The PDK used here is ASAP7 with modified .lib files: the timing, capacitance and power values were changed, while the .lef, .gds and wire RC files are unchanged. All results below are for the modified .lib, and differ from what the original PDK gives.

File: config.mk
export PLATFORM = asap7
export DESIGN_NAME = hdcpu_seq_ctrl
export DESIGN_NICKNAME = d
export VERILOG_FILES = /design/src/rtl/hdcpu_seq_ctrl.sv
export SDC_FILE = /design/constraint.sdc
export NUM_CORES = 1
export LEC_CHECK = 0
export ABC_CLOCK_PERIOD_IN_PS = 460
export BC_NLDM_LIB_FILES = /design/modified/asap7sc7p5t_AO_RVT_FF_nldm_211120.lib /design/modified/asap7sc7p5t_INVBUF_RVT_FF_nldm_220122.lib /design/modified/asap7sc7p5t_OA_RVT_FF_nldm_211120.lib /design/modified/asap7sc7p5t_SIMPLE_RVT_FF_nldm_211120.lib /design/modified/asap7sc7p5t_SEQ_RVT_FF_nldm_220123.lib
export BUFFER_PORTS_ARGS = -buffer_cell BUFx2_ASAP7_75t_R
export CORE_ASPECT_RATIO = 1.5
export CORE_UTILIZATION = 55
export CORNER = BC
export CTS_CLUSTER_SIZE = 40
export DETAILED_ROUTE_END_ITERATION = 10
export PLACE_DENSITY = 0.85
export SLEW_MARGIN = 10
export SYNTH_ARGS = -nofsm -noshare
export SYNTH_HDL_FRONTEND = slang
export SYNTH_SLANG_ARGS = --single-unit
export TNS_END_PERCENT = 30
File: constraint.sdc
# times in ps, capacitances in fF
create_clock -name T3 -period 460 [get_ports T3]
set_clock_uncertainty 20 [all_clocks]
set_input_delay 46 -clock T3 [delete_from_list [all_inputs] [get_ports T3]]
set_output_delay 46 -clock T3 [all_outputs]
set_load 5 [all_outputs]
File: src/rtl/hdcpu_seq_ctrl.sv
// Hardwired sequencing control unit for the HD-CPU datapath: generates its own
// W1..W3 beats, tracks the ST0 phase, and decodes console mode and opcode into strobes.
module hdcpu_seq_ctrl #(
    parameter int OP_W    = 4,
    parameter int SEL_W   = 4,
    parameter int ALU_S_W = 4
) (
    input  logic               T3,
    input  logic               CLR,
    input  logic               GO,
    input  logic               STEP,
    input  logic [2:0]         SW,
    input  logic [OP_W-1:0]    IR,
    input  logic               C,
    input  logic               Z,
    output logic [2:0]         W,
    output logic               ST0,
    output logic               RUNNING,
    output logic               STOP,
    output logic               LDC,
    output logic               LDZ,
    output logic               CIN,
    output logic               M,
    output logic               ABUS,
    output logic               DRW,
    output logic               PCINC,
    output logic               LPC,
    output logic               LAR,
    output logic               PCADD,
    output logic               ARINC,
    output logic               SELCTL,
    output logic               MEMW,
    output logic               LIR,
    output logic               SBUS,
    output logic               MBUS,
    output logic [ALU_S_W-1:0] S,
    output logic [SEL_W-1:0]   SEL,
    output logic [1:0]         dbg_state
);

    typedef enum logic [1:0] {IDLE = 2'd0, RUN = 2'd1, HALT = 2'd2} state_t;

    state_t     state;
    logic [2:0] sw_q;
    logic [3:0] opc;
    logic       sw_ok;
    logic       short_b;
    logic       long_b;
    logic       halt_b;
    logic       eoi;
    logic [2:0] nxt_w;

    assign opc       = IR[OP_W-1 -: 4];
    assign sw_ok     = (SW <= 3'd4);
    assign RUNNING   = (state == RUN);
    assign STOP      = (state != RUN) || !sw_ok;
    assign dbg_state = state;

    // GO is a level request with no acknowledge: it is acted on only when sampled
    // high on T3 while IDLE with a legal console mode, and ignored in every other case.
    always_comb begin
        LDC = 1'b0; LDZ = 1'b0; CIN = 1'b0; M = 1'b0; ABUS = 1'b0; DRW = 1'b0;
        PCINC = 1'b0; LPC = 1'b0; LAR = 1'b0; PCADD = 1'b0; ARINC = 1'b0;
        SELCTL = 1'b0; MEMW = 1'b0; LIR = 1'b0; SBUS = 1'b0; MBUS = 1'b0;
        S = '0; SEL = '0;
        short_b = 1'b0; long_b = 1'b0; halt_b = 1'b0;
        if (state == RUN) begin
            case (SW)
                3'd0: begin
                    if (!ST0) begin
                        SBUS = 1'b1; LPC = 1'b1; short_b = 1'b1;
                    end else if (W[0]) begin
                        LIR = 1'b1; PCINC = 1'b1;
                    end else if (W[1]) begin
                        case (opc)
                            4'b0001: begin S = ALU_S_W'(4'b1001); CIN = 1'b1; ABUS = 1'b1;
                                           DRW = 1'b1; LDC = 1'b1; LDZ = 1'b1; end
                            4'b0010: begin S = ALU_S_W'(4'b0110); ABUS = 1'b1; DRW = 1'b1;
                                           LDC = 1'b1; LDZ = 1'b1; end
                            4'b0011: begin M = 1'b1; S = ALU_S_W'(4'b1011); ABUS = 1'b1;
                                           DRW = 1'b1; LDZ = 1'b1; end
                            4'b0100: begin ABUS = 1'b1; DRW = 1'b1; LDC = 1'b1; LDZ = 1'b1; end
                            4'b0101: begin M = 1'b1; S = ALU_S_W'(4'b1010); ABUS = 1'b1;
                                           LAR = 1'b1; long_b = 1'b1; end
                            4'b0110: begin M = 1'b1; S = ALU_S_W'(4'b1111); ABUS = 1'b1;
                                           LAR = 1'b1; long_b = 1'b1; end
                            4'b0111: PCADD = C;
                            4'b1000: PCADD = Z;
                            4'b1001: begin M = 1'b1; S = ALU_S_W'(4'b1111); ABUS = 1'b1;
                                           LPC = 1'b1; end
                            4'b1110: halt_b = 1'b1;
                            default: ;
                        endcase
                    end else if (W[2]) begin
                        if (opc == 4'b0101) begin
                            MBUS = 1'b1; DRW = 1'b1;
                        end else if (opc == 4'b0110) begin
                            M = 1'b1; S = ALU_S_W'(4'b1010); ABUS = 1'b1; MEMW = 1'b1;
                        end
                    end
                end
                3'd1: begin
                    short_b = 1'b1; SBUS = 1'b1;
                    if (!ST0) LAR = 1'b1;
                    else begin MEMW = 1'b1; ARINC = 1'b1; end
                end
                3'd2: begin
                    short_b = 1'b1;
                    if (!ST0) begin SBUS = 1'b1; LAR = 1'b1; end
                    else begin MBUS = 1'b1; ARINC = 1'b1; end
                end
                3'd3: begin
                    SELCTL = 1'b1;
                    SEL = W[0] ? SEL_W'(4'b0001) : SEL_W'(4'b1011);
                end
                3'd4: begin
                    SELCTL = 1'b1; SBUS = 1'b1; DRW = 1'b1;
                    if (W[0]) SEL = ST0 ? SEL_W'(4'b1001) : SEL_W'(4'b0011);
                    else      SEL = ST0 ? SEL_W'(4'b1110) : SEL_W'(4'b0100);
                end
                default: ;
            endcase
        end
    end

    // An instruction ends on whichever beat hands control back to W1.
    assign eoi   = (W[0] && short_b) || (W[1] && !long_b) || W[2];
    assign nxt_w = short_b          ? 3'b001 :
                   W[0]             ? 3'b010 :
                   (W[1] && long_b) ? 3'b100 : 3'b001;

    always_ff @(posedge T3 or negedge CLR) begin
        if (!CLR) begin
            state <= IDLE;
            W     <= 3'b001;
            ST0   <= 1'b0;
            sw_q  <= 3'd0;
        end else begin
            case (state)
                IDLE: begin
                    W <= 3'b001;
                    if (SW != sw_q) begin
                        ST0  <= 1'b0;
                        sw_q <= SW;
                    end
                    if (GO && sw_ok) state <= RUN;
                end
                RUN: begin
                    if (!sw_ok) begin
                        state <= IDLE;
                        W     <= 3'b001;
                    end else begin
                        sw_q <= SW;
                        W    <= nxt_w;
                        if (eoi) begin
                            ST0 <= 1'b1;
                            if (halt_b)    state <= HALT;
                            else if (STEP) state <= IDLE;
                        end
                    end
                end
                HALT:    W <= 3'b001;
                default: state <= IDLE;
            endcase
        end
    end

endmodule

File: asap7_excerpts/config.mk
# Excerpt of asap7/config.mk
# The design's config.mk overrides what is set with ?=.
export DONT_USE_CELLS          = *x1p*_ASAP7* *xp*_ASAP7*
export DONT_USE_CELLS          += SDF* ICG*
export PLACE_DENSITY ?= 0.60
export MIN_ROUTING_LAYER       ?= M2
export MIN_CLK_ROUTING_LAYER   ?= M4
export MAX_ROUTING_LAYER       ?= M7
File: asap7_excerpts/tech.lef
# Excerpt of asap7/lef/asap7_tech_1x_201209.lef
LAYER M2
  TYPE ROUTING ;
  DIRECTION HORIZONTAL ;
  WIDTH 0.018 ;
  PITCH 0.045 0.036 ;
END M2
LAYER M3
  TYPE ROUTING ;
  DIRECTION VERTICAL ;
  PITCH 0.036 ;
  WIDTH 0.018 ;
END M3
LAYER M4
  TYPE ROUTING ;
  DIRECTION HORIZONTAL ;
  PITCH 0.048 ;
  WIDTH 0.024 ;
END M4
LAYER M5
  TYPE ROUTING ;
  DIRECTION VERTICAL ;
  PITCH 0.048 ;
  WIDTH 0.024 ;
END M5
LAYER M6
  TYPE ROUTING ;
  DIRECTION HORIZONTAL ;
  PITCH 0.064 ;
  WIDTH 0.032 ;
END M6
LAYER M7
  TYPE ROUTING ;
  DIRECTION VERTICAL ;
  PITCH 0.064 ;
  WIDTH 0.032 ;
  TYPE ROUTING ;
  DIRECTION VERTICAL ;
END M7
# Excerpt of asap7/lef/asap7sc7p5t_28_R_1x_220121a.lef
SITE asap7sc7p5t
  CLASS CORE ;
  SIZE 0.054 BY 0.270 ;
END asap7sc7p5t
File: asap7_excerpts/setRC.tcl
# Excerpt of asap7/setRC.tcl
# kohm/um and fF/um, for estimates until the routed wires are extracted.
set_layer_rc -layer M2 -resistance 4.62311E-02 -capacitance 1.84542E-01
set_layer_rc -layer M3 -resistance 3.63251E-02 -capacitance 1.53955E-01
set_layer_rc -layer M4 -resistance 2.03083E-02 -capacitance 1.89434E-01
set_layer_rc -layer M5 -resistance 1.93005E-02 -capacitance 1.71593E-01
set_layer_rc -layer M6 -resistance 1.18619E-02 -capacitance 1.76146E-01
set_layer_rc -layer M7 -resistance 1.25311E-02 -capacitance 1.47030E-01
set_wire_rc -signal -resistance 3.23151E-02 -capacitance 1.73323E-01
set_wire_rc -clock -resistance 5.13971E-02 -capacitance 1.44549E-01
File: asap7_excerpts/modified/cells.lib
/* modified .lib (not the original values) */
/* An excerpt, not the whole library; the values are the modified ones that the flow read. It holds,
   for a selection of cell families, the type with the most instances after synthesis of the first
   run. It also covers part of the worst setup path after synthesis of the first run. Delay tables
   are given for some arcs of that path, cut to the rows and columns near its slews and loads. The
   other tables are samples, cut to their first index points. Units and nominal conditions, the same
   in each file, are given once. Other cells, attributes and tables are omitted. */
/* /design/modified/asap7sc7p5t_AO_RVT_FF_nldm_211120.lib (modified) */
library (asap7sc7p5t_AO_RVT_FF_nldm_211120) {
  delay_model : table_lookup;
  capacitive_load_unit (1,ff);
  leakage_power_unit : "1pW";
  time_unit : "1ps";
  voltage_unit : "1V";
  nom_voltage : 0.77;
  lu_table_template (delay_template_7x7_x1) {
    variable_1 : input_net_transition;
    variable_2 : total_output_net_capacitance;
  }
  power_lut_template (power_template_7x7_x1) {
    variable_1 : input_transition_time;
    variable_2 : total_output_net_capacitance;
  }
  cell (AO21x1_ASAP7_75t_R) {
    area : 0.08748;
    leakage_power () {
      value : 55.7703;
    }
    pin (Y) {
      direction : output;
      function : "(A1 * A2) + (B)";
      timing () {
        related_pin : "A1";
        timing_sense : positive_unate;
        timing_type : combinational;
        cell_rise (delay_template_7x7_x1) {
          index_1 ("5, 10, 20");
          index_2 ("0.72, 1.44");
          values ( \
            "20.9194, 24.7785", \
            "22.4089, 26.2744", \
            "24.8751, 28.8113" \
          );
        }
      }
      internal_power () {
        related_pin : "B";
        when : "(!A1 * !A2)";
        rise_power (power_template_7x7_x1) {
          index_1 ("5, 10");
          index_2 ("0.72, 1.44, 2.88");
          values ( \
            "0.10837, 0.113468, 0.117889", \
            "0.103166, 0.107361, 0.111938" \
          );
        }
      }
    }
    pin (A1) {
      direction : input;
      capacitance : 0.564207;
    }
    pin (A2) {
      direction : input;
      capacitance : 0.577097;
    }
    pin (B) {
      direction : input;
      capacitance : 0.577361;
    }
  }
}
/* /design/modified/asap7sc7p5t_INVBUF_RVT_FF_nldm_220122.lib (modified) */
library (asap7sc7p5t_INVBUF_RVT_FF_nldm_211120) {
  lu_table_template (delay_template_7x7_x1) {
    variable_1 : input_net_transition;
    variable_2 : total_output_net_capacitance;
  }
  cell (BUFx2_ASAP7_75t_R) {
    area : 0.0729;
    leakage_power () {
      value : 92.1973;
    }
    pin (Y) {
      direction : output;
      function : "A";
    }
    pin (A) {
      direction : input;
      capacitance : 0.455863;
    }
  }
  cell (BUFx4f_ASAP7_75t_R) {
    area : 0.11664;
    pin (Y) {
      direction : output;
      function : "A";
      timing () {
        related_pin : "A";
        timing_sense : positive_unate;
        timing_type : combinational;
        cell_rise (delay_template_7x7_x1) {
          index_1 ("20, 40, 80");
          index_2 ("2.88, 5.76");
          values ( \
            "32.3665, 36.8774", \
            "39.2749, 43.9332", \
            "48.2805, 53.1272" \
          );
        }
      }
    }
    pin (A) {
      direction : input;
      capacitance : 0.861061;
    }
  }
  cell (INVx1_ASAP7_75t_R) {
    area : 0.04374;
    leakage_power () {
      value : 17.2866;
    }
    pin (Y) {
      direction : output;
      function : "!A";
    }
    pin (A) {
      direction : input;
      capacitance : 0.635856;
    }
  }
  cell (INVx2_ASAP7_75t_R) {
    area : 0.05832;
    pin (Y) {
      direction : output;
      function : "!A";
      timing () {
        related_pin : "A";
        timing_sense : negative_unate;
        timing_type : combinational;
        cell_rise (delay_template_7x7_x1) {
          index_1 ("10, 20, 40");
          index_2 ("5.76, 11.52");
          values ( \
            "13.9334, 22.5592", \
            "17.898, 26.5199", \
            "23.9109, 34.288" \
          );
        }
      }
    }
    pin (A) {
      direction : input;
      capacitance : 1.22802;
    }
  }
}
/* /design/modified/asap7sc7p5t_OA_RVT_FF_nldm_211120.lib (modified) */
library (asap7sc7p5t_OA_RVT_FF_nldm_211120) {
  lu_table_template (delay_template_7x7_x1) {
    variable_1 : input_net_transition;
    variable_2 : total_output_net_capacitance;
  }
  cell (OA21x2_ASAP7_75t_R) {
    area : 0.10206;
    leakage_power () {
      value : 110.105;
    }
    pin (Y) {
      direction : output;
      function : "(A1 * B) + (A2 * B)";
      timing () {
        related_pin : "A1";
        timing_sense : positive_unate;
        timing_type : combinational;
        cell_rise (delay_template_7x7_x1) {
          index_1 ("5, 10, 20");
          index_2 ("1.44, 2.88");
          values ( \
            "23.9858, 27.8666", \
            "26.227, 30.1088", \
            "30.524, 34.3658" \
          );
        }
      }
    }
    pin (A1) {
      direction : input;
      capacitance : 0.43285;
    }
    pin (A2) {
      direction : input;
      capacitance : 0.453943;
    }
    pin (B) {
      direction : input;
      capacitance : 0.445425;
    }
  }
}
/* /design/modified/asap7sc7p5t_SIMPLE_RVT_FF_nldm_211120.lib (modified) */
library (asap7sc7p5t_SIMPLE_RVT_FF_nldm_250407) {
  lu_table_template (delay_template_7x7) {
    variable_1 : input_net_transition;
    variable_2 : total_output_net_capacitance;
  }
  power_lut_template (power_template_7x7) {
    variable_1 : input_transition_time;
    variable_2 : total_output_net_capacitance;
  }
  cell (AND3x1_ASAP7_75t_R) {
    area : 0.08748;
    cell_leakage_power : 35.4653;
    leakage_power () {
      value : 35.4653;
    }
    pin (Y) {
      direction : output;
      function : "(A * B * C)";
      internal_power () {
        related_pin : "C";
        rise_power (power_template_7x7) {
          index_1 ("5, 10, 20");
          index_2 ("0.72, 1.44, 2.88");
          values ( \
            "0.264351, 0.27153, 0.280193", \
            "0.256556, 0.263658, 0.272348", \
            "0.249324, 0.25397, 0.261711" \
          );
        }
      }
    }
    pin (A) {
      direction : input;
      capacitance : 0.699055;
    }
    pin (B) {
      direction : input;
      capacitance : 0.655318;
    }
    pin (C) {
      direction : input;
      capacitance : 0.690596;
    }
  }
  cell (AND5x1_ASAP7_75t_R) {
    area : 0.11664;
    pin (Y) {
      direction : output;
      function : "(A * B * C * D * E)";
      timing () {
        related_pin : "E";
        timing_sense : positive_unate;
        timing_type : combinational;
        cell_rise (delay_template_7x7) {
          index_1 ("20, 40");
          index_2 ("5.76, 11.52");
          values ( \
            "77.244, 104.611", \
            "79.8235, 107.283" \
          );
        }
      }
    }
    pin (A) {
      direction : input;
      capacitance : 0.605386;
    }
    pin (B) {
      direction : input;
      capacitance : 0.557512;
    }
    pin (C) {
      direction : input;
      capacitance : 0.556;
    }
    pin (D) {
      direction : input;
      capacitance : 0.555655;
    }
    pin (E) {
      direction : input;
      capacitance : 0.599633;
    }
  }
  cell (MAJx2_ASAP7_75t_R) {
    area : 0.13122;
    cell_leakage_power : 84.7251;
    leakage_power () {
      value : 84.7251;
    }
    pin (Y) {
      direction : output;
      function : "(A * B) + (A * C) + (B * C)";
      timing () {
        related_pin : "A";
        timing_sense : positive_unate;
        timing_type : combinational;
        cell_rise (delay_template_7x7) {
          index_1 ("5, 10, 20");
          index_2 ("1.44, 2.88");
          values ( \
            "23.2767, 26.8779", \
            "25.2997, 28.8953", \
            "29.3015, 32.8864" \
          );
        }
      }
    }
    pin (A) {
      direction : input;
      capacitance : 0.574277;
    }
    pin (B) {
      direction : input;
      capacitance : 1.08811;
    }
    pin (C) {
      direction : input;
      capacitance : 0.937042;
    }
  }
  cell (NAND2x1_ASAP7_75t_R) {
    area : 0.08748;
    cell_leakage_power : 77.4042;
    leakage_power () {
      value : 77.4042;
    }
    pin (Y) {
      direction : output;
      function : "(!A) + (!B)";
      timing () {
        related_pin : "A";
        timing_sense : negative_unate;
        timing_type : combinational;
        cell_rise (delay_template_7x7) {
          index_1 ("5, 10");
          index_2 ("0.72, 1.44, 2.88");
          values ( \
            "11.8651, 14.9285, 20.8834", \
            "14.3728, 17.4545, 23.45" \
          );
        }
      }
    }
    pin (A) {
      direction : input;
      capacitance : 0.830815;
    }
    pin (B) {
      direction : input;
      capacitance : 0.832023;
    }
  }
  cell (NOR2x1_ASAP7_75t_R) {
    area : 0.08748;
    cell_leakage_power : 27.5237;
    leakage_power () {
      value : 27.5237;
    }
    pin (Y) {
      direction : output;
      function : "(!A * !B)";
      timing () {
        related_pin : "A";
        timing_sense : negative_unate;
        timing_type : combinational;
        cell_rise (delay_template_7x7) {
          index_1 ("5, 10, 20");
          index_2 ("0.72, 1.44");
          values ( \
            "7.61952, 9.74092", \
            "8.98815, 11.1773", \
            "10.7514, 13.3614" \
          );
        }
      }
    }
    pin (A) {
      direction : input;
      capacitance : 0.860658;
    }
    pin (B) {
      direction : input;
      capacitance : 0.87231;
    }
  }
  cell (OR5x1_ASAP7_75t_R) {
    area : 0.11664;
    cell_leakage_power : 33.881;
    leakage_power () {
      value : 33.881;
    }
    pin (Y) {
      direction : output;
      function : "(A) + (B) + (C) + (D) + (E)";
      timing () {
        related_pin : "A";
        timing_sense : positive_unate;
        timing_type : combinational;
        cell_rise (delay_template_7x7) {
          index_1 ("5, 10, 20");
          index_2 ("0.72, 1.44, 2.88");
          values ( \
            "15.8822, 18.7198, 23.8693", \
            "17.8948, 20.732, 25.8938", \
            "21.2239, 24.0915, 29.274" \
          );
        }
      }
    }
    pin (A) {
      direction : input;
      capacitance : 0.436852;
    }
    pin (B) {
      direction : input;
      capacitance : 0.402308;
    }
    pin (C) {
      direction : input;
      capacitance : 0.400765;
    }
    pin (D) {
      direction : input;
      capacitance : 0.401078;
    }
    pin (E) {
      direction : input;
      capacitance : 0.43247;
    }
  }
  cell (TIEHIx1_ASAP7_75t_R) {
    area : 0.04374;
    cell_leakage_power : 0.67458;
    leakage_power () {
      value : 0.67458;
    }
    pin (H) {
      direction : output;
      function : "1";
    }
  }
  cell (XNOR2x2_ASAP7_75t_R) {
    area : 0.16038;
    cell_leakage_power : 98.7936;
    leakage_power () {
      value : 98.7936;
    }
    pin (Y) {
      direction : output;
      function : "(A * B) + (!A * !B)";
      timing () {
        related_pin : "A";
        timing_sense : non_unate;
        timing_type : combinational;
        cell_rise (delay_template_7x7) {
          index_1 ("5, 10");
          index_2 ("1.44, 2.88, 5.76");
          values ( \
            "41.4706, 46.0054, 54.147", \
            "43.7814, 48.327, 56.4604" \
          );
        }
      }
    }
    pin (A) {
      direction : input;
      capacitance : 1.02813;
    }
    pin (B) {
      direction : input;
      capacitance : 0.963623;
    }
  }
}
/* /design/modified/asap7sc7p5t_SEQ_RVT_FF_nldm_220123.lib (modified) */
library (asap7sc7p5t_SEQ_RVT_FF_nldm_220123) {
  lu_table_template (delay_template_7x7) {
    variable_1 : input_net_transition;
    variable_2 : total_output_net_capacitance;
  }
  power_lut_template (passive_power_template_7x1) {
    variable_1 : input_transition_time;
  }
  cell (DFFASRHQNx1_ASAP7_75t_R) {
    area : 0.37908;
    leakage_power () {
      value : 139.19;
    }
    pin (QN) {
      direction : output;
      function : "IQN";
      timing () {
        related_pin : "CLK";
        timing_sense : non_unate;
        timing_type : rising_edge;
        cell_fall (delay_template_7x7) {
          index_1 ("5, 10");
          index_2 ("2.88, 5.76");
          values ( \
            "60.316, 72.743", \
            "62.2999, 74.7231" \
          );
        }
      }
    }
    pin (CLK) {
      direction : input;
      capacitance : 0.357238;
      internal_power () {
        when : "(!D * !RESETN * !SETN * !QN)";
        rise_power (passive_power_template_7x1) {
          index_1 ("5, 10");
          values ( \
            "0.19401, 0.191203" \
          );
        }
      }
    }
    pin (D) {
      direction : input;
      capacitance : 0.442635;
    }
    pin (RESETN) {
      direction : input;
      capacitance : 0.570065;
    }
    pin (SETN) {
      direction : input;
      capacitance : 0.826767;
    }
    ff (IQN,IQNN) {
      clear : "!SETN";
      clocked_on : "CLK";
      next_state : "!D";
      preset : "!RESETN";
    }
  }
}
Results with the modified .lib:
# --- The excerpt's cells in the synthesized netlist of the first run ---
synth_cells_by_type:
  columns: ["lib_cell", "count", "total_area_um2"]
  rows:
  - ["AO21x1", 20, 1.750]
  - ["INVx1", 16, 0.700]
  - ["AND3x1", 14, 1.225]
  - ["NAND2x1", 11, 0.962]
  - ["BUFx2", 11, 0.802]
  - ["DFFASRHQNx1", 9, 3.412]
  - ["OR5x1", 8, 0.933]
  - ["NOR2x1", 7, 0.612]
  - ["OA21x2", 5, 0.510]
  - ["XNOR2x2", 4, 0.642]
  - ["AND5x1", 3, 0.350]
  - ["BUFx4f", 2, 0.233]
  - ["INVx2", 2, 0.117]
  - ["MAJx2", 1, 0.131]
  - ["TIEHIx1", 1, 0.044]
  - ["types not in the excerpt (17)", 48, 5.672]
  - ["total", 162, 18.094]

# --- Worst setup path after synthesis of the first run, arc by arc ---
# Ideal clock, no wire load.
synth_launch:
  kind: "reg-to-output"
  launch_clock_arrival_ps: 0.0
synth_arcs:
  columns: ["lib_cell", "pins", "edges", "in_slew_ps", "fanout", "load_fF", "arc_delay_ps", "out_arrival_ps"]
  rows:
  - ["DFFASRHQNx1", "CLK->QN", "rise->fall", 0.0, 5, 3.17, 59.6, 59.6]
  - ["INVx2", "A->Y", "fall->rise", 36.4, 7, 9.05, 28.6, 88.1]
  - ["AND3x1", "A->Y", "rise->rise", 38.2, 3, 1.73, 45.6, 133.7]
  - ["AND5x1", "E->Y", "rise->rise", 26.8, 2, 1.17, 56.3, 190.0]
  - ["BUFx4f", "A->Y", "rise->rise", 27.2, 10, 5.75, 39.4, 229.4]
  - ["AND3x1", "B->Y", "rise->rise", 24.0, 1, 5.00, 57.0, 286.5]
synth_path_end:
  t_arrival_ps: 286.5
  required_ps: 394.0
  setup_slack_ps: 107.5

Results with the modified .lib:
==> results of run 1 <==
==> path summary, 6_finish.rpt <==
check	startpoint	to	slack (ps)	cells past startpoint
worst min-delay path	CLR	W[0]	13	3
worst max register to register	ST0	dbg_state[0]	131	5
worst min register to register	dbg_state[1]	dbg_state[1]	46	1
worst max-delay path	dbg_state[0]	LDC	18	5
min in group T3	STEP	dbg_state[0]	20	4
max in group asynchronous	CLR	W[1]	350	4
==> critical path, stage by stage (launching register included) <==
cell,delay [ps]
DFFASRHQNx1,70
INVx2,24
AND3x1,45
AND5x1,87
AND3x1,47
BUFx2,43
==> layout make-up <==
type                       instances  area [sq um]  share of cell area
tap                               50          1.46              0.0649
clock buffer                       4         0.452              0.0201
tie                                9         0.394              0.0175
multi-input combinational        118          12.3               0.550
timing repair buffer              49          3.59               0.160
inverter                          18         0.816              0.0363
sequential                         9          3.41               0.152
==> synthesized netlist by cell type (2+ instances only) <==
cell,n,area share
AO21x1,20,0.097
INVx1,16,0.039
AND3x1,14,0.068
BUFx2,11,0.044
NAND2x1,11,0.053
AND2x2,10,0.048
DFFASRHQNx1,9,0.19
OR5x1,8,0.052
NOR2x1,7,0.034
AO32x1,6,0.039
OA21x2,5,0.028
AND4x1,4,0.023
OR3x1,4,0.019
XNOR2x2,4,0.035
XOR2x2,4,0.035
AND5x1,3,0.019
BUFx6f,3,0.024
OAI21x1,3,0.019
AO22x1,2,0.015
BUFx4f,2,0.013
INVx2,2,0.0064
OA211x2,2,0.013
OR2x2,2,0.0097
OR4x1,2,0.011
==> where the power goes <==
part	internal (mW)	leakage (nW)	switching, mW
clock	0.0146	0.380	0.00890
combinational	0.00749	9.96	0.0119
sequential	0.0127	0.789	0
total	0.0348	11.1	0.0208
==> through the flow <==
step	util	total power, mW	std cells	setup WS, ps
finish	0.717	0.0556	257	17.8
global route	0.717	0.0578	257	8.28
CTS	0.717	0.0556	257	20.1
detailed placement	0.693	0.0317	249	60.2
global placement	0.693	0.0314	249	67.7
floorplan	-	0.0293	170	108
==> per-layer routing <==
layer	up-vias	wire [microns]
M5	0	22
M6	0	0
M1	660	-
M4	31	44
M7	-	0
M2	894	114
M3	135	263
==> layout by cell type, fill, tap and decap left out, types with 5 or more instances in the layout <==
cell type,n
AND2x2,10
OR5x1,8
NOR2x1,7
BUFx2,51
OA21x2,5
AND3x1,14
INVx1,16
DFFASRHQNx1,9
NAND2x1,11
AO21x1,20
AO32x1,6
TIEHIx1,9
==> registers in the layout (all words and copies together) (netlist names) <==
register   flops
W              3
sw_q           3
dbg_state      2
ST0            1
==> kinds of logic after synthesis <==
| kind of cell | Yosys count | share of synthesized area |
|---|---|---|
| flip-flops | 9 | 0.189 |
| AO/OA/AOI/OAI | 43 | 0.259 |
| AND/OR/NAND/NOR | 66 | 0.345 |
| XOR/XNOR | 8 | 0.0709 |
| other | 1 | 0.00242 |
| buffers and inverters | 34 | 0.127 |
| adder cells (fa/ha/maj) | 1 | 0.00725 |
==> out/qor.csv, run 1 <==
metric,value,unit
clock latency on the worst-skew pair,58,ps
RSZ-0062 raised after global routing,no,
"FF+latch count, synth",9,
Tot GR Track Use,0.0908,
Critical Path AT,376,ps
site row count,25,
Peak supply drop,666,uV
DIE AREA,60.3,sq um
type of the most critical hold path,in2async,
Post-CTS Setup Repair Bufs,0,
DP Area,21.7,sq um
PD cells,2470,nW/um^2
M2 Track Usage GR,0.144,
CP required,394,ps
Routed wire per std cell,1.73,microns
Die X,6.68,microns
drt total wl,445,microns
startpoint type of the worst setup path,register,
GR Util M4,0.0282,
largest net degree at the start of global routing,16,
hpwl dp,366,microns
GR Util M3,0.226,
core area,31.3,sq um
Fin Hold WS,12.8,ps
hold buffer count at CTS,4,
total number of vias,1720,
"CTS clk-pin slew, worst paths",22,ps
post-route ant nets,0,
crit path kind,reg2out,
area of the mapped netlist,18.1,sq um
Cell variety after synth,32,
static leakage,11.1,nW
setup TNS,0,ps
element type at the critical path end,output pin,
CTS tree,done,
I/O pins,45,
Max Cap Violations,0,
Ant. Diodes,0,
worst-path maximum fanout,11,
H-Tree Depth,1,
Rel. slew slack,0.703,
GRT overflow,0,
Starting Density,0.577,
status,"complete, no violations",
clock sinks,9,
port bufs,44,
total CTS buffers,3,
register area share after synthesis,0.189,
Final setup viols,0,
Synth Area per Inst,0.112,sq um
Synth Warn #,1,
Max clock buf depth,2,
CTS resizes,0,
routability cong.,0.507,
Final Net Count,221,
"Async S/R FF share, synth",1.00,
Fmax achieved,2260,MHz
Slew @ Worst Pin,95.0,ps
Fin. Hold Viols,0,
DR pass1 iterations,3,
Mapped Cells,162,
drt drc,0,
CTS root buf,BUFx2,
starting DRC count in detailed routing,33,
post-route cell area,22.5,sq um
synthesis-to-finish area growth,24.2,%
vias in the first global route,1631,
Main synth FF type,DFFASRHQNx1,
FILL cells,171,
min Tclk post-route,442,ps
via-per-instance ratio,6.69,
"Slew Viols, Final",0,
first-pass GRT wire length,701,microns
Top Usage Layer GRT,M3,
Die Height,9.03,microns
share of cells above drive strength 1,0.420,
post-route clock period utilization,0.961,
Note: power is estimated with default switching activity, not from simulation.
==> inputs of run 2 (changes only) <==
--- a/config.mk
+++ b/config.mk
@@ -5,6 +5,7 @@
 export SDC_FILE = /design/constraint.sdc
 export NUM_CORES = 1
 export LEC_CHECK = 0
+export ABC_AREA = 1
 export ABC_CLOCK_PERIOD_IN_PS = 460
 export BC_NLDM_LIB_FILES = /design/modified/asap7sc7p5t_AO_RVT_FF_nldm_211120.lib /design/modified/asap7sc7p5t_INVBUF_RVT_FF_nldm_220122.lib /design/modified/asap7sc7p5t_OA_RVT_FF_nldm_211120.lib /design/modified/asap7sc7p5t_SIMPLE_RVT_FF_nldm_211120.lib /design/modified/asap7sc7p5t_SEQ_RVT_FF_nldm_220123.lib
 export BUFFER_PORTS_ARGS = -buffer_cell BUFx2_ASAP7_75t_R
Results with the modified .lib:
==> out/qor.csv, run 2 <==
metric,value,unit,change
CTS tree,done,,
routability cong.,0.485,,-4.4%
r2r startpoint,ST0,,
WP buf/inv,6,,+4
CP required,394,ps,about the same
I/O pins,45,,unchanged
Starting Density,0.567,,-0.0104
"FF+latch count, synth",9,,unchanged
H-Tree Depth,1,,unchanged
Worst path top cell family by delay,buffers and inverters,,
Max clock buf depth,2,,unchanged
area of the mapped netlist,18.9,sq um,+4.5%
Worst Reg-to-Reg Cells,10,,+5
site row count,26,,+4.0%
Cell variety after synth,27,,-16%
CP cell instances,INVx4 -> NAND2x2 -> NOR2x1 -> INVx1 -> NOR2x2 -> INVx3 -> NOR2x1 -> NOR2x2 -> INVx3 -> NOR2x1 -> INVx2 -> BUFx2,,
Critical Path AT,329,ps,-47 ps
CTS resizes,0,,unchanged
type of the most critical hold path,in2reg,,
Synth Warn #,1,,unchanged
hpwl dp,318,microns,-13%
WP depth,12,,+7
capture point of the worst reg-to-reg path,dbg_state[0],,
RSZ-0062 raised after global routing,no,,
Fmax achieved,2530,MHz,+12%
starting DRC count in detailed routing,26,,-21%
crit path max-delay cell type,DFFASRHQNx1,,
share of cells above drive strength 1,0.383,,-0.0370
element type at the critical path end,output pin,,
"CTS clk-pin slew, worst paths",22,ps,about the same
Tot Pwr,110,uW,+98%
synthesis-to-finish area growth,25.8,%,
most frequent cells in the layout,"BUFx2, NOR2x1, INVx1",,
Post-CTS Setup Repair Bufs,0,,unchanged
startpoint type of the worst setup path,register,,
Main synth FF type,DFFASRHQNx1,,
Final setup viols,0,,unchanged
Max Cap Violations,0,,unchanged
post-route clock period utilization,0.859,,-0.102
total number of vias,1511,,-12%
DR pass1 iterations,2,,-1
Critical path origin,ST0,,
"Async S/R FF share, synth",1.00,,unchanged
clock sinks,9,,unchanged
share of the synthesized area in the top cell type,0.199,,+0.0104
FILL cells,181,,+5.8%
Slew @ Worst Pin,64.1,ps,-31.0 ps
Die X,6.79,microns,+1.6%
GRT overflow,0,,unchanged
CP most frequent cell,NOR2x1,,
status,"complete, no violations",,
Final Net Count,241,,+9.0%
crit path kind,reg2out,,
PD cells,4630,nW/um^2,+87%
crit path to,S[1],,
core area,33.4,sq um,+6.4%
clock latency on the worst-skew pair,57,ps,about the same
Ant. Diodes,0,,unchanged
post-route ant nets,0,,unchanged
most frequent cells after synthesis,"NOR2x1, INVx1, NOR3x1",,
setup TNS,0,ps,unchanged
Mapped Cells,175,,+8.0%
vias in the first global route,1452,,-11%
M3 wire length,199,microns,-24%
"Slew Viols, Final",0,,unchanged
worst-path maximum fanout,7,,-4
most frequent cell after synthesis,NOR2x1,,
max incr delay on CP,80,ps,-8 ps
Peak supply drop,1240,uV,+87%
Routed wire per std cell,1.29,microns,-25%
"most common cell after layout, fill and taps aside",BUFx2,,
Fin. Hold Viols,0,,unchanged
via-per-instance ratio,5.42,,-19%
first-pass GRT wire length,611,microns,-13%
Worst R2R Setup Slack,187,ps,+56 ps
DIE AREA,62.3,sq um,+3.3%
total CTS buffers,3,,unchanged
largest net degree at the start of global routing,11,,-5
WL M4,33,microns,-25%
min Tclk post-route,395,ps,-46.9 ps
Rel. slew slack,0.800,,+0.0968
"top cells by area, synth","NOR2x1, DFFASRHQNx1, NOR3x1",,
Tot GR Track Use,0.0749,,-0.0159
register area share after synthesis,0.180,,-0.00814
drt total wl,360,microns,-19%
port bufs,44,,unchanged
Synth Area per Inst,0.108,sq um,-3.3%
drt drc,0,,unchanged
DRT M2 WL,106,microns,-7.0%
hold buffer count at CTS,3,,-1
Die Height,9.18,microns,+1.7%
static leakage,10.4,nW,-6.4%
CTS root buf,BUFx2,,
"area leader, netlist",NOR2x1,,
## run 2: worst min path at each step
stage | start | endpoint | slack (ps) | cells after the start
after detailed placement | CLR | dbg_state[0] | 34 | 1
after global routing | SW[1] | sw_q[1] | 4 | 3
after floorplan | CLR | W[0] | -7 | 0
after global placement | CLR | dbg_state[1] | 33 | 1
final | SW[1] | sw_q[1] | 6 | 3
after CTS | STEP | dbg_state[0] | 0.4 | 4
## run 2: power by group
part / total [mW] / leakage, nW / internal [mW] / switching (mW)
Combinational: 0.0694 / 9.49 / 0.0240 / 0.0454
Clock: 0.0158 / 0.184 / 0.00712 / 0.00871
Sequential: 0.0249 / 0.738 / 0.0184 / 0.00655
Total: 0.110 / 10.4 / 0.0495 / 0.0607
## run 2: metal layers
layer / track usage / vias up / share of wire
M1: - / 625 / -
M5: 0.0322 / 0 / 0.058
M4: 0.0249 / 30 / 0.092
M6: 0 / 0 / 0
M7: 0 / - / 0
M2: 0.134 / 763 / 0.29
M3: 0.166 / 93 / 0.55
## run 2: worst reg2reg max path, stage by stage, from the launching register on
cell	delay, ps
DFFASRHQNx1	80
INVx4	18
NAND2x2	23
NOR2x1	12
INVx1	16
NOR2x2	21
INVx3	18
NOR2x1	15
NOR2x1	11
NOR2x1	11
OAI21x1	13
## run 2: layout make-up
class / count / area [sq um] / share of cell area
clock buffers: 4 / 0.292 / 0.0123
inverters: 35 / 1.72 / 0.0723
multi-input cells: 122 / 12.9 / 0.544
flip-flops and latches: 9 / 3.41 / 0.143
well taps: 52 / 1.52 / 0.0638
tie cells: 9 / 0.394 / 0.0166
repair buffers: 48 / 3.50 / 0.147
## run 2: cell families (layout without fill, tap and decap cells)
| logic type | count (synthesis) | in the layout | synth area share |
|---|---|---|---|
| other cells | 1 | 9 | 0.00231 |
| compound gates | 21 | 21 | 0.118 |
| simple gates | 97 | 97 | 0.533 |
| flops | 9 | 9 | 0.180 |
| buf+inv | 43 | 87 | 0.133 |
| xor+xnor | 4 | 4 | 0.0339 |
## run 2: stage by stage
step	util	hold WS [ps]	std cells	cell area, sq um	setup slack (ps)
finish	0.713	5.61	279	23.8	64.7
global route	0.713	4.48	279	23.8	48.4
CTS	0.711	0.367	278	23.7	64.7
detailed placement	0.695	34.0	271	23.2	126
global placement	0.695	33.2	271	23.2	129
floorplan	-	-7.27	183	19.3	131
==> inputs of run 3 (changes only) <==
--- a/config.mk
+++ b/config.mk
@@ -8,13 +8,14 @@
 export ABC_AREA = 1
 export ABC_CLOCK_PERIOD_IN_PS = 460
 export BC_NLDM_LIB_FILES = /design/modified/asap7sc7p5t_AO_RVT_FF_nldm_211120.lib /design/modified/asap7sc7p5t_INVBUF_RVT_FF_nldm_220122.lib /design/modified/asap7sc7p5t_OA_RVT_FF_nldm_211120.lib /design/modified/asap7sc7p5t_SIMPLE_RVT_FF_nldm_211120.lib /design/modified/asap7sc7p5t_SEQ_RVT_FF_nldm_220123.lib
-export BUFFER_PORTS_ARGS = -buffer_cell BUFx2_ASAP7_75t_R
 export CORE_ASPECT_RATIO = 1.5
 export CORE_UTILIZATION = 55
 export CORNER = BC
 export CTS_CLUSTER_SIZE = 40
 export DETAILED_ROUTE_END_ITERATION = 10
-export PLACE_DENSITY = 0.85
+export DONT_BUFFER_PORTS = 1
+export PLACE_DENSITY = 0.73
+export REMOVE_ABC_BUFFERS = 1
 export SLEW_MARGIN = 10
 export SYNTH_ARGS = -nofsm -noshare
 export SYNTH_HDL_FRONTEND = slang
Results with the modified .lib:
==> out/qor.csv, run 3 (synthesis gave the netlist of run 2 again) <==
metric,value,unit,change
Final Net Count,206,,-15%
Max Cap Violations,0,,unchanged
post-route clock period utilization,0.859,,about the same
first-pass GRT wire length,646,microns,+5.7%
status,"complete, no violations",,
RSZ-0062 raised after global routing,no,,
Slew @ Worst Pin,118,ps,+54.3 ps
synthesis-to-finish area growth,12.3,%,
DR pass1 iterations,2,,unchanged
worst-path maximum fanout,7,,unchanged
storage element area,3.41,sq um,unchanged
via-per-instance ratio,5.71,,+5.5%
CP required,394,ps,about the same
type of the most critical hold path,in2reg,,
fin util,0.636,,-0.0765
startpoint type of the worst setup path,register,,
total number of vias,1394,,-7.7%
CTS root buf,BUFx2,,
vias in the first global route,1451,,-0.069%
Ant. Diodes,0,,unchanged
largest net degree at the start of global routing,10,,-1
WL M4,30,microns,-9.1%
Final setup viols,0,,unchanged
Critical Path AT,329,ps,about the same
routability cong.,0.517,,+6.5%
CP cell instances,INVx3 -> NOR2x2 -> NAND2x2 -> NOR2x2 -> INVx3 -> NOR2x1 -> NOR2x2 -> INVx3 -> NOR2x1 -> INVx2,,
static leakage,8.05,nW,-23%
hold buffer count at CTS,13,,+10
element type at the critical path end,output pin,,
drt drc,0,,unchanged
Fin Hold WS,2.08,ps,-3.53 ps
setup TNS,0,ps,unchanged
crit path kind,reg2out,,
PD cells,5030,nW/um^2,+8.5%
clock sinks,9,,unchanged
min Tclk post-route,395,ps,-0.363 ps
share of cells above drive strength 1,0.271,,-0.112
area occupied by multi-input gates,12.9,sq um,unchanged
total CTS buffers,3,,unchanged
"CTS clk-pin slew, worst paths",22,ps,about the same
Routed wire per std cell,1.60,microns,+24%
Die Height,9.18,microns,unchanged
drt total wl,390,microns,+8.3%
starting DRC count in detailed routing,16,,-38%
M3 wire length,239,microns,+20%
crit path max-delay cell type,DFFASRHQNx1,,
Tot GR Track Use,0.0809,,+0.00601
clock latency on the worst-skew pair,56,ps,about the same
H-Tree Depth,1,,unchanged
CTS tree,done,,
"Slew Viols, Final",0,,unchanged
post-route ant nets,0,,unchanged
WP buf/inv,4,,-2
GRT overflow,0,,unchanged
I/O pins,45,,unchanged
port bufs,0,,-100%
Fmax achieved,2530,MHz,about the same
Starting Density,0.567,,unchanged
DRT M2 WL,97,microns,-8.5%
site row count,26,,unchanged
most frequent cells in the layout,"NOR2x1, INVx1, BUFx2",,
"most common cell after layout, fill and taps aside",NOR2x1,,
Worst path top cell family by delay,simple AND/OR/NAND/NOR gates,,
Die X,6.79,microns,unchanged
Fin. Hold Viols,0,,unchanged
core area,33.4,sq um,unchanged
hpwl dp,335,microns,+5.3%
FILL cells,187,,+3.3%
Tot Pwr,107,uW,-3.2%
max incr delay on CP,79,ps,about the same
Max clock buf depth,2,,unchanged
DIE AREA,62.3,sq um,unchanged
Post-CTS Setup Repair Bufs,0,,unchanged
Peak supply drop,1180,uV,-5.1%
Rel. slew slack,0.630,,-0.170
CTS resizes,0,,unchanged
==> run 3: metrics by stage <==
| step | setup WS (ps) | cells | cell area [sq um] |
|---|---|---|---|
| global placement | 134 | 227 | 20.0 |
| CTS | 64.7 | 244 | 21.2 |
| floorplan | 145 | 175 | 18.5 |
| detailed placement | 129 | 227 | 20.0 |
| global route | 49.9 | 244 | 21.2 |
| finish | 65.1 | 244 | 21.2 |
==> run 3: where the power goes <==
part / leakage, nW / total (mW) / internal (mW) / switching (mW)
clock network: 0.184 / 0.0158 / 0.00712 / 0.00863
logic: 7.13 / 0.0660 / 0.0223 / 0.0437
registers: 0.738 / 0.0249 / 0.0184 / 0.00657
total: 8.05 / 0.107 / 0.0477 / 0.0589
==> run 3: worst register-to-register path: cells and delay by family, from the launching register on <==
kind	cells	stage delay [ps]
and+or+nand+nor	6	128
AOI/OAI and AO/OA	1	13
DFF	1	79
buffers and inverters	3	72
==> run 3: layout make-up <==
type | count | area share
clock buffer | 4 | 0.0137
timing repair buffer | 13 | 0.0446
sequential | 9 | 0.161
inverter | 35 | 0.0810
multi-input combinational | 122 | 0.610
tap | 52 | 0.0714
tie | 9 | 0.0185
==> run 3: path summary, 6_finish.rpt <==
path	start	to	slack [ps]	cells past startpoint
worst min-delay path	IR[2]	dbg_state[1]	2	5
worst min register to register	sw_q[2]	sw_q[2]	51	3
max in group asynchronous	CLR	W[2]	353	4
min in group asynchronous	CLR	W[0]	10	3
worst max-delay path	dbg_state[1]	S[1]	65	10
worst max register to register	dbg_state[1]	dbg_state[0]	135	10
==> run 3: routing by layer <==
| metal | vias to the layer above | share of wire | GRT usage |
|---|---|---|---|
| M1 | 555 | - | - |
| M4 | 30 | 0.077 | 0.0242 |
| M2 | 744 | 0.25 | 0.122 |
| M3 | 65 | 0.61 | 0.204 |
| M7 | - | 0 | 0 |
| M6 | 0 | 0 | 0 |
| M5 | 0 | 0.056 | 0.0276 |
